**src/rtl/dp_pkg.sv**
```systemverilog
// ---------------------------------------------------------------------------
// dp_pkg : shared widths and operand/result types for the datapath driver
// Rev 1.0
// ---------------------------------------------------------------------------
`default_nettype none

package dp_pkg;
  localparam int DW        = 64;
  localparam int RW        = 32;
  localparam int DEPTH_DEF = 4;
  localparam int LAT_DEF   = 2;

  typedef struct packed {
    logic [DW-1:0] a;
    logic [DW-1:0] b;
    logic [DW-1:0] c;
  } operand_t;

  typedef struct packed {
    logic [RW-1:0] x;
    logic [RW-1:0] z;
  } result_t;
endpackage

`default_nettype wire

```
**src/rtl/dp_issue_collect_if.sv**
```systemverilog
// ---------------------------------------------------------------------------
// dp_issue_collect_if : operand input, datapath and result drain signals
// Rev 1.0
// ---------------------------------------------------------------------------
`default_nettype none

interface dp_issue_collect_if;
  import dp_pkg::*;

  logic          in_valid;
  logic          in_ready;
  logic [DW-1:0] in_a;
  logic [DW-1:0] in_b;
  logic [DW-1:0] in_c;
  logic [DW-1:0] dp_a;
  logic [DW-1:0] dp_b;
  logic [DW-1:0] dp_c;
  logic [RW-1:0] dp_x;
  logic [RW-1:0] dp_z;
  logic          out_valid;
  logic          out_ready;
  logic [RW-1:0] out_x;
  logic [RW-1:0] out_z;
  logic          busy;

  modport slave (
    input  in_valid, in_a, in_b, in_c, dp_x, dp_z, out_ready,
    output in_ready, dp_a, dp_b, dp_c, out_valid, out_x, out_z, busy
  );

  modport master (
    output in_valid, in_a, in_b, in_c, dp_x, dp_z, out_ready,
    input  in_ready, dp_a, dp_b, dp_c, out_valid, out_x, out_z, busy
  );
endinterface

`default_nettype wire

```
**src/rtl/sync_fifo.sv**
```systemverilog
// ---------------------------------------------------------------------------
// sync_fifo : first-word-fall-through FIFO, synchronous active-low reset
// Rev 1.0
// ---------------------------------------------------------------------------
`default_nettype none

module sync_fifo #(
  parameter int W     = 8,
  parameter int DEPTH = 4
) (
  input  wire logic                     clk,
  input  wire logic                     rst,
  input  wire logic                     i_push,
  input  wire logic [W-1:0]             i_data,
  input  wire logic                     i_pop,
  output logic      [W-1:0]             o_data,
  output logic                          o_full,
  output logic                          o_empty,
  output logic      [$clog2(DEPTH):0]   o_count
);
  localparam int AW = $clog2(DEPTH);

  logic [W-1:0] r_mem [DEPTH];
  logic [AW:0]  r_wptr;
  logic [AW:0]  r_rptr;
  logic         w_do_push;
  logic         w_do_pop;

  assign o_empty   = (r_wptr == r_rptr);
  assign o_full    = (r_wptr[AW] != r_rptr[AW]) && (r_wptr[AW-1:0] == r_rptr[AW-1:0]);
  assign o_count   = r_wptr - r_rptr;
  assign o_data    = o_empty ? '0 : r_mem[r_rptr[AW-1:0]];
  assign w_do_pop  = i_pop && !o_empty;
  // a pop in the same cycle frees the slot a push into a full FIFO needs
  assign w_do_push = i_push && (!o_full || w_do_pop);

  always_ff @(posedge clk) begin
    if (!rst) begin
      r_wptr <= '0;
      r_rptr <= '0;
    end else begin
      if (w_do_push) begin
        r_mem[r_wptr[AW-1:0]] <= i_data;
        r_wptr                <= r_wptr + 1'b1;
      end
      if (w_do_pop) begin
        r_rptr <= r_rptr + 1'b1;
      end
    end
  end
endmodule

`default_nettype wire

```
**src/rtl/dp_issue_collect.sv**
```systemverilog
// ---------------------------------------------------------------------------
// dp_issue_collect : buffers operand triples, issues them to the datapath and
//                    collects the matching results in order.   Rev 1.0
// ---------------------------------------------------------------------------
`default_nettype none

module dp_issue_collect
  import dp_pkg::*;
#(
  parameter int DEPTH = DEPTH_DEF,
  parameter int LAT   = LAT_DEF
) (
  input  wire logic               clk,
  input  wire logic               rst,
  dp_issue_collect_if.slave       bus
);
  localparam int AW = $clog2(DEPTH);
  localparam int CW = $clog2(DEPTH + LAT + 2) + 1;

  operand_t       w_op_in;
  operand_t       w_op_head;
  result_t        w_res_in;
  result_t        w_res_head;
  logic           w_op_full;
  logic           w_op_empty;
  logic [AW:0]    w_op_count;
  logic           w_res_full;
  logic           w_res_empty;
  logic [AW:0]    w_res_count;
  logic           w_push;
  logic           w_issue;
  logic           w_res_push;
  logic           w_res_pop;
  logic [CW-1:0]  w_committed;
  logic           w_unused;

  operand_t       r_dp;
  logic           r_iss;
  logic [LAT-1:0] r_tag;

  assign w_op_in     = '{a: bus.in_a, b: bus.in_b, c: bus.in_c};
  assign w_res_in    = '{x: bus.dp_x, z: bus.dp_z};
  assign bus.in_ready = rst && !w_op_full;
  assign w_push      = bus.in_valid && bus.in_ready;
  assign w_res_pop   = bus.out_ready && !w_res_empty;
  assign w_res_push  = r_tag[LAT-1];
  assign w_unused    = w_res_full;

  // Every issued triple owns a result slot from issue until it is drained.
  always_comb begin
    w_committed = CW'(r_iss) + CW'(w_res_count);
    for (int i = 0; i < LAT; i++) begin
      w_committed = w_committed + CW'(r_tag[i]);
    end
  end

  assign w_issue = !w_op_empty && (w_committed < (CW'(DEPTH) + CW'(w_res_pop)));

  // r_iss marks dp_a/b/c holding a fresh triple; r_tag then follows it through
  // the LAT datapath registers so capture lines up with its dp_x/dp_z.
  always_ff @(posedge clk) begin
    if (!rst) begin
      r_dp  <= '0;
      r_iss <= 1'b0;
      r_tag <= '0;
    end else begin
      r_iss <= w_issue;
      r_tag <= (r_tag << 1) | LAT'(r_iss);
      if (w_issue) begin
        r_dp <= w_op_head;
      end
    end
  end

  sync_fifo #(.W($bits(operand_t)), .DEPTH(DEPTH)) u_op_fifo (
    .clk     (clk),
    .rst     (rst),
    .i_push  (w_push),
    .i_data  (w_op_in),
    .i_pop   (w_issue),
    .o_data  (w_op_head),
    .o_full  (w_op_full),
    .o_empty (w_op_empty),
    .o_count (w_op_count)
  );

  sync_fifo #(.W($bits(result_t)), .DEPTH(DEPTH)) u_res_fifo (
    .clk     (clk),
    .rst     (rst),
    .i_push  (w_res_push),
    .i_data  (w_res_in),
    .i_pop   (w_res_pop),
    .o_data  (w_res_head),
    .o_full  (w_res_full),
    .o_empty (w_res_empty),
    .o_count (w_res_count)
  );

  assign bus.dp_a      = r_dp.a;
  assign bus.dp_b      = r_dp.b;
  assign bus.dp_c      = r_dp.c;
  assign bus.out_valid = !w_res_empty;
  assign bus.out_x     = w_res_head.x;
  assign bus.out_z     = w_res_head.z;
  assign bus.busy      = (w_op_count != '0) || r_iss || (|r_tag) || !w_res_empty;
endmodule

`default_nettype wire

```
**src/flat_wrapper.sv**
```systemverilog
// flat-port wrapper written by rule: the top's interface ports become plain ports
module dp_issue_collect_flat import dp_pkg::*;
#(
  parameter int DEPTH = DEPTH_DEF,
  parameter int LAT   = LAT_DEF
)
  (clk, rst, bus_in_valid, bus_in_a, bus_in_b, bus_in_c, bus_dp_x, bus_dp_z, bus_out_ready, bus_in_ready, bus_dp_a, bus_dp_b, bus_dp_c, bus_out_valid, bus_out_x, bus_out_z, bus_busy);
  dp_issue_collect_if bus_i ();
  input  wire logic clk;
  input  wire logic rst;
  input wire logic [$bits(bus_i.in_valid)-1:0] bus_in_valid;
  input wire logic [$bits(bus_i.in_a)-1:0] bus_in_a;
  input wire logic [$bits(bus_i.in_b)-1:0] bus_in_b;
  input wire logic [$bits(bus_i.in_c)-1:0] bus_in_c;
  input wire logic [$bits(bus_i.dp_x)-1:0] bus_dp_x;
  input wire logic [$bits(bus_i.dp_z)-1:0] bus_dp_z;
  input wire logic [$bits(bus_i.out_ready)-1:0] bus_out_ready;
  output wire logic [$bits(bus_i.in_ready)-1:0] bus_in_ready;
  output wire logic [$bits(bus_i.dp_a)-1:0] bus_dp_a;
  output wire logic [$bits(bus_i.dp_b)-1:0] bus_dp_b;
  output wire logic [$bits(bus_i.dp_c)-1:0] bus_dp_c;
  output wire logic [$bits(bus_i.out_valid)-1:0] bus_out_valid;
  output wire logic [$bits(bus_i.out_x)-1:0] bus_out_x;
  output wire logic [$bits(bus_i.out_z)-1:0] bus_out_z;
  output wire logic [$bits(bus_i.busy)-1:0] bus_busy;
  assign bus_i.in_valid = bus_in_valid;
  assign bus_i.in_a = bus_in_a;
  assign bus_i.in_b = bus_in_b;
  assign bus_i.in_c = bus_in_c;
  assign bus_i.dp_x = bus_dp_x;
  assign bus_i.dp_z = bus_dp_z;
  assign bus_i.out_ready = bus_out_ready;
  assign bus_in_ready = bus_i.in_ready;
  assign bus_dp_a = bus_i.dp_a;
  assign bus_dp_b = bus_i.dp_b;
  assign bus_dp_c = bus_i.dp_c;
  assign bus_out_valid = bus_i.out_valid;
  assign bus_out_x = bus_i.out_x;
  assign bus_out_z = bus_i.out_z;
  assign bus_busy = bus_i.busy;
  dp_issue_collect #(.DEPTH(DEPTH), .LAT(LAT)) u_core (.clk(clk), .rst(rst), .bus(bus_i));
endmodule
```
**config.mk**
```make
export PLATFORM = asap7
export DESIGN_NAME = dp_issue_collect_flat
export DESIGN_NICKNAME = d
export VERILOG_FILES = /design/src/rtl/dp_pkg.sv /design/src/rtl/dp_issue_collect_if.sv /design/src/rtl/sync_fifo.sv /design/src/rtl/dp_issue_collect.sv /design/src/flat_wrapper.sv
export SDC_FILE = /design/constraint.sdc
export NUM_CORES = 1
export LEC_CHECK = 0
export ABC_AREA = 1
export ABC_CLOCK_PERIOD_IN_PS = 410
export BUFFER_PORTS_ARGS = -buffer_cell BUFx2_ASAP7_75t_R
export CAP_MARGIN = 25
export CORE_MARGIN = 1.5
export CORE_UTILIZATION = 40
export CORNER = BC
export CTS_BUF_LIST = BUFx8_ASAP7_75t_R
export DETAILED_ROUTE_END_ITERATION = 16
export MAX_ROUTING_LAYER = M5
export SLEW_MARGIN = 20
export SYNTH_ARGS = -nofsm -noshare
export SYNTH_HDL_FRONTEND = slang
export SYNTH_HIERARCHICAL = 1
export SYNTH_MINIMUM_KEEP_SIZE = 0
export SYNTH_SLANG_ARGS = --single-unit
```
**constraint.sdc**
```tcl
# times in ps, capacitances in fF
create_clock -name clk -period 410 [get_ports clk]
set_input_delay 41 -clock clk [delete_from_list [all_inputs] [get_ports clk]]
set_output_delay 41 -clock clk [all_outputs]
set_load 1 [all_outputs]
```
Word-level counts from Yosys, hierarchy flattened
Memory sizes are Yosys's and may differ from the RTL's. A register that Yosys moved wholly into a read port is not among the register bits.
Cells that the tools add are included.

storage, ports and cells
  bits in registers = 15
  memory bits (writable) = 1024
  logic and storage cells = 57
  memories kept = 2

memories
  memory                   depth  bits a word  read ports  clocked after Yosys merged registers in  wr ports  line             source
  u_core.u_op_fifo.r_mem   4      192          1           1                                        1         sync_fifo.sv:23  logic [W-1:0] r_mem [DEPTH];
  u_core.u_res_fifo.r_mem  4      64           1           1                                        1         sync_fifo.sv:23

operators by class
  $add $sub $neg = 10
  order comparisons = 1
  equality and inequality tests = 6
  mux-type cells = 9
  bitwise gates (word level) = 1
  reduce and logical (&&, ||, !) cells = 22

operators with widths
  kind                                                           count
  64-bit 2-to-1 mux                                              1
  3-bit by 1-bit adder with 3-bit output, second input constant  4
  1-bit logical AND                                              10
  4-bit by 1-bit adder with 4-bit output                         2
  3-bit equality test                                            2
  1-bit 2-to-1 mux                                               6
  3-bit subtractor                                               2
  1-bit logical NOT                                              5
  1-bit logical OR                                               5
  1-bit by 3-bit adder with 4-bit output                         1
  3-bit by 1-bit adder with 4-bit output, first input constant   1
  2-bit equality test                                            2
  4-bit < comparator                                             1
  2-bit 2-to-1 mux                                               2
  3-bit nonzero test                                             1
  1-bit != test                                                  2
  2-bit by 1-bit OR with 2-bit output                            1
  2-bit OR reduction                                             1

Logic depth before layout (Yosys ltp)
Gate-level depths: netlist of run 1.

  depth in word-level cells = 12
  gate-level depth with buffers = 20
  gate-level depth less buffers = 16

Hierarchy
Netlist of run 1, hierarchy kept.

modules (own cells, without submodules)
  module                         instances  cells an instance  area an instance (um^2)  seq. area each (um^2)
  sync_fifo (u_core.u_op_fifo)   1          5546               704.943                  226.282
  sync_fifo (u_core.u_res_fifo)  1          1891               241.066                  76.982
  dp_issue_collect               1          1110               153.454                  56.862

Worst setup path after synthesis of run 1
OpenSTA, ideal clock, no wires.

  path type = reg2reg
  start = register u_core.u_res_fifo.r_rptr[1]
  end = memory u_core/u_op_fifo/r_mem[0][118] (netlist bit)
  arrival time = 385.8 ps
  data required time = 394.6 ps
  setup slack = 8.8 ps
  stages on the path, launching flop included = 20
  period minus slack after synthesis = 401.2 ps
  path through = DFFHQNx1 XNOR2x1 NAND2x2 NOR2x1 INVx2 NAND2x2 NOR2x1 OAI21x1 NAND2x1 BUFx3 BUFx3 NAND2x1 INVx1 INVx1 AOI21x1 NAND2x2 BUFx12f BUFx6f OAI21x1 NAND2x1

on the way
  word-level cells in the longest chain between the ends = 12

RTL lines
  item                                    line                    source
  start: declaration                      sync_fifo.sv:25         logic [AW:0] r_rptr;
  start signal: assignment                sync_fifo.sv:47         r_rptr <= r_rptr + 1'b1;
  3-bit equality test                     sync_fifo.sv:29         assign o_empty = (r_wptr == r_rptr);
  via u_core.w_res_empty                  dp_issue_collect.sv:28  logic w_res_empty;
  1-bit logical NOT                       -
  via bus_out_valid                       flat_wrapper.sv:22      output wire logic [$bits(bus_i.out_valid)-1:0] bus_out_valid;
  1-bit logical AND                       dp_issue_collect.sv:45  assign w_res_pop = bus.out_ready && !w_res_empty;
  3-bit by 1-bit adder with 4-bit output  dp_issue_collect.sv:57  assign w_issue = !w_op_empty && (w_committed < (CW'(DEPTH) + CW'(w_res_pop)));
  4-bit < comparator                      dp_issue_collect.sv:57
  1-bit logical AND                       dp_issue_collect.sv:57
  via u_core.w_issue                      dp_issue_collect.sv:31  logic w_issue;
  1-bit logical AND                       sync_fifo.sv:33         assign w_do_pop = i_pop && !o_empty;
  1-bit logical OR                        sync_fifo.sv:35         assign w_do_push = i_push && (!o_full || w_do_pop);
  1-bit logical AND                       sync_fifo.sv:35
  1-bit 2-to-1 mux                        sync_fifo.sv:42         if (w_do_push) begin
  1-bit 2-to-1 mux                        sync_fifo.sv:38         if (!rst) begin
  1-bit 2-to-1 mux (not written as such)  sync_fifo.sv:43         r_mem[r_wptr[AW-1:0]] <= i_data;
  end: declaration                        sync_fifo.sv:23

The timed path passes the listed nets, and every way through them passes these cells.

Worst setup path in the final report of run 1
  start = register u_core.u_res_fifo.r_rptr[0]
  end = memory u_core/u_op_fifo/r_mem[0][23] (netlist bit)

on the way
  word-level cells in the longest chain between the ends = 12

RTL lines
  item                                    line
  3-bit equality test                     sync_fifo.sv:29
  via u_core.w_res_empty                  dp_issue_collect.sv:28
  1-bit logical NOT                       dp_issue_collect.sv:45
  1-bit logical AND                       dp_issue_collect.sv:45
  3-bit by 1-bit adder with 4-bit output  dp_issue_collect.sv:57
  4-bit < comparator                      dp_issue_collect.sv:57
  1-bit logical AND                       dp_issue_collect.sv:57
  via u_core.w_issue                      dp_issue_collect.sv:31
  1-bit logical AND                       sync_fifo.sv:33
  1-bit logical OR                        sync_fifo.sv:35
  1-bit logical AND                       sync_fifo.sv:35
  1-bit 2-to-1 mux                        sync_fifo.sv:42
  1-bit 2-to-1 mux                        sync_fifo.sv:38
  1-bit 2-to-1 mux (not written as such)  sync_fifo.sv:43

The timed path passes the listed nets, and every way through them passes these cells.

==> results.txt, run 1 <==
Ant. Diodes: 0
Nets: 10.4k
CTS Buffer Depth: 4
Vias in the first global route: 74.3k
Max Slew Vio Count: 0
RR Startpoint: u_core/u_res_fifo/r_rptr[0]
RD Place Congestion: 0.622
Cell area after placement: 0.00110 mm2
Leak: 833 nW
CTS HTree Levels: 4
Worst slew margin: 0.178
P per Cell Area: 13000 mW/mm2
First-pass GRT wire length: 43100 um
Worst EP required: 497 ps
CTS clk-pin slew, worst paths: 11 ps
Core Box Area: 0.00273 mm2
Gr usage total: 0.143
Clk Latency, worst-skew pair: 97 ps
Critical Path End Type: flop
Setup Crit Path Kind: flop to flop
Sequential Power Share: 0.390
Worst hold start: bus_in_a[10]
Highest-count cells in the layout ignoring fill and taps: 2059 x BUFx2, 1304 x INVx1, 1286 x OA21x2, 1232 x DFFHQNx1, 1224 x OAI21x1
Final antenna-violating net count: 0
Syn_area_per_cell: 0.129 um2
Syn Inst Count: 8547
CTS tree: done
Worst Setup SP: u_core/u_res_fifo/r_rptr[0]
Crit path arrival time: 491 ps
Clock skew: 10.0 ps
Startpoint Class: flop
FP Rows: 193
Root Buffer: BUFx8
Initial Util: 0.403
WL/cell: 2.67 um
PortBufs: 518
Worst Hold Class: input pin to flop
Fin. Hold Viols: 0
Cell variety after synth: 26
Via count: 79.4k
Filler Cell Count: 13.7k
CTS buffer count: 161
Clk network pwr share: 0.247
Status: finished, final reports clean
DRT iter0 DRCs: 1072
# DRC: 0
Flops & latches, synth: 1235
Die span in y: 55.4 um
Peak VDD IR: 3.49 mV
Fmax: 2480 MHz
Total Routed Length: 28900 um
Via/cell ratio: 7.35
Tcrit/Tclk final: 0.985
Worst Tran Pin Value: 263 ps
Switching Share: 0.332
Syn_nets: 8809
Number of max-cap violations: 0
Minimum clock period: 404 ps
Synth warn: 35
Total negative slack: 0 ps
Crit-path max FO: 39
Proportion of layout cells with a drive suffix above 1: 0.389
Seq/Total Area, Yosys: 0.328
Cell Area, Synth: 0.00110 mm2
Int Pwr: 0.0109 W
Gr busiest metal: M2
Grt M2 use: 0.255
Area delta synth->final: 14.3%
IO Pins: 519
Gate power share: 0.363
Most common cell after layout, fill and taps aside: BUFx2
Dpl hpwl: 18000 um
Remaining Overflow, GRT: 0
M4 usage: 0.0267
Final setup viols: 0
Psw: 0.00540 W
Largest net degree at the start of global routing: 146
Die Area: 0.00307 mm2
First-pass detailed-route iteration total: 7
Post-route cell area: 0.00126 mm2
Die W: 55.4 um
GR Util M3: 0.229
Clock sinks: 1235
[flip-flops by register name, summed over array words and instances, names as in the netlist, 2 cells and up, named ones only]
signal                    flops
u_core/u_op_fifo/r_mem      768
u_core/bus.dp_a              64
u_core/r_tag                  2
u_core/u_res_fifo/r_wptr      3
u_core/bus.dp_b              64
u_core/u_op_fifo/r_wptr       3
u_core/u_res_fifo/r_mem     256
u_core/bus.dp_c              64
u_core/u_res_fifo/r_rptr      3
u_core/u_op_fifo/r_rptr       3
[cell type report]
type | count | area [um2] | area share
Clock buffer | 198 | 34.6 | 0.0276
Timing Repair Buffer | 2409 | 192 | 0.153
Multi-Input combinational cell | 5041 | 593 | 0.472
Inverter | 1260 | 55.6 | 0.0442
Sequential cell | 1235 | 360 | 0.287
Tap cell | 581 | 16.9 | 0.0135
Clock inverter | 80 | 4.29 | 0.00341
[power by group through the flow]
stage	registers (W)	logic (W)	clock network [W]
6_report	0.00634	0.00591	0.00403
3_3_place_gp	0.00648	0.00540	0
5_1_grt	0.00637	0.00619	0.00423
3_5_place_dp	0.00648	0.00544	0
4_1_cts	0.00634	0.00590	0.00406
2_1_floorplan	0.00646	0.00485	0
[final timing paths]
path	slack, ps	depth (start not counted)	end
setup / recovery	6	19	u_core/u_op_fifo/r_mem[0][23]
hold / removal	18	7	u_core/u_op_fifo/r_mem[1][138]
setup reg to reg	6	19	u_core/u_op_fifo/r_mem[0][23]
hold reg to reg	43	3	u_core/u_op_fifo/r_mem[1][126]
[cell usage after synthesis (all sizes together)]
library cell	count	share of area
AND2	6	0.00048
AND3	6	0.00048
AO21	4	0.00032
AOI21	199	0.021
BUF	1011	0.084
DFFHQN	1235	0.33
FA	2	0.00037
INV	1260	0.050
NAND2	1043	0.084
NAND3	1218	0.18
NOR2	40	0.0033
OA21	1286	0.12
OAI21	1224	0.13
OR5	1	0.00011
XNOR2	6	0.00093
XOR2	6	0.00088
[stage by stage]
step / std cells / utilization / setup WS (ps) / hold WS (ps) / power (W)
3_3_place_gp: 8970 / 0.404 / 11.6 / 41.9 / 0.0119
5_1_grt: 10800 / 0.460 / -0.0862 / 7.38 / 0.0168
3_5_place_dp: 8971 / 0.404 / 8.37 / 42.4 / 0.0119
6_report: 10800 / 0.460 / 6.10 / 17.9 / 0.0163
2_1_floorplan: 8547 / - / 8.79 / 41.1 / 0.0113
4_1_cts: 10800 / 0.459 / 0.696 / 0.00401 / 0.0163
[cells by family after synthesis]
kind of cell,count (synthesis),synth area share
DFF,1235,0.328
buffers and inverters,2271,0.134
adders and majority gates,2,0.000371
and+or+nand+nor,2314,0.266
xor gates and xnor gates,12,0.00180
AOI/OAI and AO/OA,2713,0.271
[timing repair]
action | CTS | global route
hold buffers | 1542 | 0
setup buffers | 0 | 8
setup endpoints to repair | 0 | 360
gates resized for setup | 0 | 7
hold endpoints to repair | 1034 | 0
[routing by layer]
metal,routed length (um),share of wire,vias up
M1,-,-,30500
M2,11400,0.39,44400
M3,14200,0.49,3866
M4,2530,0.088,585
M5,774,0.027,0
M6,0,0,0
M7,0,0,-
[critical path: stages (launching register included)]
cell and delay [ps]:
DFFHQNx1 46, BUFx3 18, XNOR2x1 21, NAND2x2 12, NOR2x1 14, INVx2 10
NAND2x2 13, NOR2x1 13, OAI21x1 16, NOR2x2 13, NAND2x1 13, INVx1 14
OAI21x1 20, NOR2x2 16, BUFx6f 21, BUFx6f 23, NAND3x1 27, BUFx2 19
NAND2x1 5, BUFx2 13
(Power assumes the default switching activity.)
==> inputs of run 2 (changes only) <==
--- a/config.mk
+++ b/config.mk
@@ -14,7 +14,7 @@
 export CORNER = BC
 export CTS_BUF_LIST = BUFx8_ASAP7_75t_R
 export DETAILED_ROUTE_END_ITERATION = 16
-export MAX_ROUTING_LAYER = M5
+export RECOVER_POWER = 50
 export SLEW_MARGIN = 20
 export SYNTH_ARGS = -nofsm -noshare
 export SYNTH_HDL_FRONTEND = slang
==> results.txt, run 2 (synthesis results as in run 1) <==
Via count: 79.8k
Clk network pwr share: 0.237
Ant. Diodes: 0
Pwr Total: 0.0161 W
Peak VDD IR: 3.67 mV
Failing checks: setup timing
Highest-count cells in the layout ignoring fill and taps: 2127 x BUFx2, 1314 x INVx1, 1286 x OA21x2, 1233 x DFFHQNx1, 1224 x OAI21x1
CTS HTree Levels: 4
Fin. Hold Viols: 0
Clock skew: 8.25 ps
DRT iter0 DRCs: 872
Clock sinks: 1235
Crit path arrival time: 515 ps
M4 Wirelength: 2520 um
Worst R2R Path Depth: 9
Number of max-cap violations: 0
Dpl ws: 16.5 ps
Total negative slack: -163 ps
Minimum clock period: 428 ps
P per Cell Area: 12900 mW/mm2
R2r setup slk: -18 ps
Tcrit/Tclk final: 1.04
Worst setup margin: -18.2 ps
# DRC: 0
Critical Path End Type: flop
Fmax: 2340 MHz
CTS Buffer Depth: 4
Leak: 823 nW
Worst EP required: 497 ps
Vias in the first global route: 74.1k
Final antenna-violating net count: 0
Dpl hpwl: 17900 um
First-pass GRT wire length: 42900 um
Startpoint Class: flop
Hold path endpoint: u_core/u_op_fifo/r_mem[1][171]
Area delta synth->final: 13.9%
Setup Crit Path Kind: flop to flop
Proportion of layout cells with a drive suffix above 1: 0.388
Remaining Overflow, GRT: 0
WL/cell: 2.66 um
RD Place Congestion: 0.567
Clk Latency, worst-skew pair: 96 ps
Nets: 10.4k
CTS buffer count: 159
Worst Tran Pin Value: 300 ps
M2 WL: 11300 um
Via/cell ratio: 7.38
Worst slew margin: 0.0633
RSZ-0062 raised after global routing: false
CTS clk-pin slew, worst paths: 12 ps
First-pass detailed-route iteration total: 6
Crit-path max FO: 73
Die span in y: 55.4 um
Psw: 0.00539 W
Worst Hold Class: input pin to flop
Die W: 55.4 um
M3 WL: 14200 um
FP Rows: 193
Core Box Area: 0.00273 mm2
CTS tree: done
Max Slew Vio Count: 0
Hold depth: 7
Die Area: 0.00307 mm2
Sequential Power Share: 0.393
Int Pwr: 0.0107 W
IO Pins: 519
Switching Share: 0.334
Status: complete, but fails checks
RR Endpoint: u_core/bus.dp_a[21]
Max reg flops: 768
Worst hold start: bus_in_a[43]
Final setup viols: 17
Hold Slack: 17.9 ps
Fin util: 0.459
Initial Util: 0.403
PortBufs: 518
Most common cell after layout, fill and taps aside: BUFx2
Gr usage total: 0.109
Gate power share: 0.369
Total Routed Length: 28700 um
Largest net degree at the start of global routing: 129
Root Buffer: BUFx8
-- run 2: changes by cell type in the layout (fill, tap and decap cells not counted), sizes merged --
cell,before,now
INV,1339,1349
BUF,2607,2601
CKINVDC,1,0
-- run 2: worst max path at each step --
stage                                startpoint                             end  cells past startpoint
floorplan           u_core/u_res_fifo/r_rptr[1]  u_core/u_op_fifo/r_mem[0][118]                     19
global placement    u_core/u_res_fifo/r_wptr[1]  u_core/u_op_fifo/r_mem[0][111]                     17
detailed placement  u_core/u_res_fifo/r_wptr[1]  u_core/u_op_fifo/r_mem[2][112]                     17
CTS                 u_core/u_res_fifo/r_wptr[1]   u_core/u_op_fifo/r_mem[2][22]                     17
global route        u_core/u_res_fifo/r_rptr[0]   u_core/u_op_fifo/r_mem[0][11]                     18
finish                                     flop             u_core/bus.dp_a[21]                      9
-- run 2: through the flow --
step / area [um2] / instances
global route: 1250 / 10800
floorplan: 1100 / 8547
finish: 1250 / 10800
detailed placement: 1100 / 8952
global placement: 1100 / 8950
CTS: 1250 / 10800
-- run 2: routing by layer --
metal	vias up	GRT usage
M6	0	0
M3	3819	0.227
M1	30500	-
M5	4	0.0183
M2	44800	0.256
M4	588	0.0267
M7	-	0
-- run 2: power groups by stage --
| stage | Combinational, W | Sequential, W | Clock, W |
|---|---|---|---|
| 6_report | 0.00595 | 0.00634 | 0.00383 |
| 2_1_floorplan | 0.00485 | 0.00646 | 0 |
| 3_5_place_dp | 0.00544 | 0.00648 | 0 |
| 5_1_grt | 0.00623 | 0.00637 | 0.00403 |
| 3_3_place_gp | 0.00539 | 0.00648 | 0 |
| 4_1_cts | 0.00594 | 0.00635 | 0.00386 |
-- run 2: worst max-delay path, stage by stage (launching register included) --
cell,delay [ps]
DFFHQNx1,76
BUFx2,57
BUFx2,33
BUFx16f,18
BUFx6f,39
OA21x2,44
OA21x2,14
OA21x2,19
NAND3x1,13
AOI21x1,12
-- run 2: what timing repair did --
| item | in CTS | in global routing |
|---|---|---|
| endpoints found under the setup margin | 0 | 399 |
| hold buffers | 1567 | 0 |
| hold endpoints to repair | 1031 | 0 |
| setup buffers | 0 | 13 |
| resized for setup | 0 | 13 |
-- run 2: cell type report --
class                      count  area (um2)
tap                          581        16.9
multi-input combinational   5041         593
clock inverter                89        4.46
timing repair buffer        2420         190
clock buffer                 181        31.7
fill                       13800        1480
sequential                  1235         360
inverter                    1260        55.5
==> inputs of run 3 (changes only) <==
--- a/config.mk
+++ b/config.mk
@@ -9,11 +9,14 @@
 export ABC_CLOCK_PERIOD_IN_PS = 410
 export BUFFER_PORTS_ARGS = -buffer_cell BUFx2_ASAP7_75t_R
 export CAP_MARGIN = 25
+export CELL_PAD_IN_SITES_DETAIL_PLACEMENT = 1
+export CELL_PAD_IN_SITES_GLOBAL_PLACEMENT = 1
 export CORE_MARGIN = 1.5
-export CORE_UTILIZATION = 40
+export CORE_UTILIZATION = 50
 export CORNER = BC
 export CTS_BUF_LIST = BUFx8_ASAP7_75t_R
 export DETAILED_ROUTE_END_ITERATION = 16
+export PLACE_DENSITY_LB_ADDON = 0.1
 export RECOVER_POWER = 50
 export SLEW_MARGIN = 20
 export SYNTH_ARGS = -nofsm -noshare
==> results.txt, run 3 (synthesis results as in run 1) <==
Status: complete, but fails checks
Failing checks: setup timing
Most common cell after layout, fill and taps aside: BUFx2
Nets: 9886
Clock skew: 6.81 ps
CTS tree: done
Leak: 799 nW
Highest-count cells in the layout ignoring fill and taps: 1673 x BUFx2, 1300 x INVx1, 1286 x OA21x2, 1232 x DFFHQNx1, 1224 x OAI21x1
WL/cell: 2.85 um
CTS Buffer Depth: 3
Number of max-cap violations: 0
Via/cell ratio: 7.76
Fin. Hold Viols: 0
IO Pins: 519
Worst EP required: 490 ps
Final setup viols: 5
Cell family with most CP delay: buffers and inverters
Critical Path End Type: flop
Fmax: 2420 MHz
Remaining Overflow, GRT: 0
Die span in y: 49.9 um
Die Area: 0.00249 mm2
Total Routed Length: 28900 um
Post-Layout Cell Count: 10.2k
Max reg flops: 768
Worst path bufs/invs: 8
Peak VDD IR: 4.84 mV
Crit-path max FO: 40
Worst path cell trace: INVx1, NAND2x1, FAx1, INVx1, INVx1, OAI21x1, NAND2x1, AOI21x1, NOR2x2, NAND2x1, INVx1, OAI21x1, NOR2x2, BUFx2, BUFx6f, BUFx6f, NAND3x1, BUFx2, NAND2x1
Worst setup margin: -2.65 ps
Clock sinks: 1235
P per Cell Area: 13100 mW/mm2
Via count: 78.9k
Die W: 49.9 um
Filler Cell Count: 15.7k
Worst slew margin: 0.0559
Final antenna-violating net count: 0
RD Place Congestion: 0.553
Tcrit/Tclk final: 1.01
Dpl hpwl: 18000 um
Setup Crit Path Kind: flop to flop
Crit path arrival time: 493 ps
Vias in the first global route: 74.9k
First-pass detailed-route iteration total: 6
PortBufs: 518
Largest net degree at the start of global routing: 107
Pwr Total: 0.0159 W
Proportion of layout cells with a drive suffix above 1: 0.357
Core Box Area: 0.00219 mm2
Startpoint Class: flop
M3 WL: 14600 um
CTS HTree Levels: 4
Worst stage delay on the critical path: 48 ps
DRT iter0 DRCs: 904
Initial Util: 0.502
First-pass GRT wire length: 43100 um
Max Slew Vio Count: 0
CTS clk-pin slew, worst paths: 11 ps
M2 WL: 11400 um
Cell area after placement: 0.00110 mm2
FP Rows: 173
# DRC: 0
Fin util: 0.553
Placed instance count: 8787
RSZ-0062 raised after global routing: false
Gr usage total: 0.136
Worst Tran Pin Value: 302 ps
Clk Latency, worst-skew pair: 86 ps
CTS buffer count: 155
Root Buffer: BUFx8
M4 Wirelength: 2190 um
Post-route cell area: 0.00121 mm2
Minimum clock period: 413 ps
Ant. Diodes: 0
Area delta synth->final: 10.2%
CP max-delay cell: DFFHQNx1
Worst Hold Class: input pin to flop
[run 3: what timing repair did]
item	4_1_cts	5_1_grt
setup buffers	0	8
endpoints found under the setup margin	0	282
endpoints found under the hold margin	1035	0
gates resized for setup	0	3
hold buffers	1103	0
[run 3: where the power goes]
part | total (W) | switching, W | leakage, nW | internal, W
logic | 0.00565 | 0.00330 | 569 | 0.00236
clock network | 0.00389 | 0.00174 | 30.7 | 0.00214
registers | 0.00634 | 0.000253 | 200 | 0.00609
[run 3: worst register-to-register path, stage by stage, from the launching register on]
cell and delay, ps:
DFFHQNx1 48, INVx1 18, NAND2x1 14, FAx1 32, INVx1 20, INVx1 12
OAI21x1 8, NAND2x1 9, AOI21x1 13, NOR2x2 11, NAND2x1 14, INVx1 14
OAI21x1 17, NOR2x2 10, BUFx2 21, BUFx6f 18, BUFx6f 27, NAND3x1 81
BUFx2 19, NAND2x1 6
[run 3: path summary, 6_finish.rpt]
kind / slack, ps / from / end / depth (start not counted)
hold / removal: 16 / bus_in_a[27] / u_core/u_op_fifo/r_mem[0][155] / 6
hold reg to reg: 43 / u_core/u_op_fifo/r_mem[3][18] / u_core/u_op_fifo/r_mem[3][18] / 3
setup reg to reg: -3 / u_core/u_res_fifo/r_rptr[0] / u_core/u_op_fifo/r_mem[0][115] / 19
setup / recovery: -3 / u_core/u_res_fifo/r_rptr[0] / u_core/u_op_fifo/r_mem[0][115] / 19
[run 3: stage by stage]
step           TNS (ps)  setup WS, ps  hold WS [ps]
2_1_floorplan         0          8.79          41.1
3_3_place_gp          0          17.3          42.0
3_5_place_dp          0          10.2          42.6
4_1_cts               0         0.672        0.0362
5_1_grt               0          3.63          6.82
6_report          -10.1         -2.65          15.6
[run 3: final cells by class]
cell class / count / area (um2) / area share
timing repair buffer: 1931 / 154 / 0.127
tap: 433 / 12.6 / 0.0104
inverter: 1260 / 55.5 / 0.0458
sequential: 1235 / 360 / 0.297
multi-input combinational: 5041 / 593 / 0.489
clock inverter: 67 / 3.28 / 0.00271
clock buffer: 192 / 33.6 / 0.0277
[run 3: routing by layer]
metal	up-vias	part of all wire	GRT usage
M1	29600	-	-
M2	45400	0.39	0.313
M3	3287	0.51	0.292
M4	601	0.076	0.0301
M5	2	0.023	0.0211
M6	0	0.00014	0
M7	-	0	0
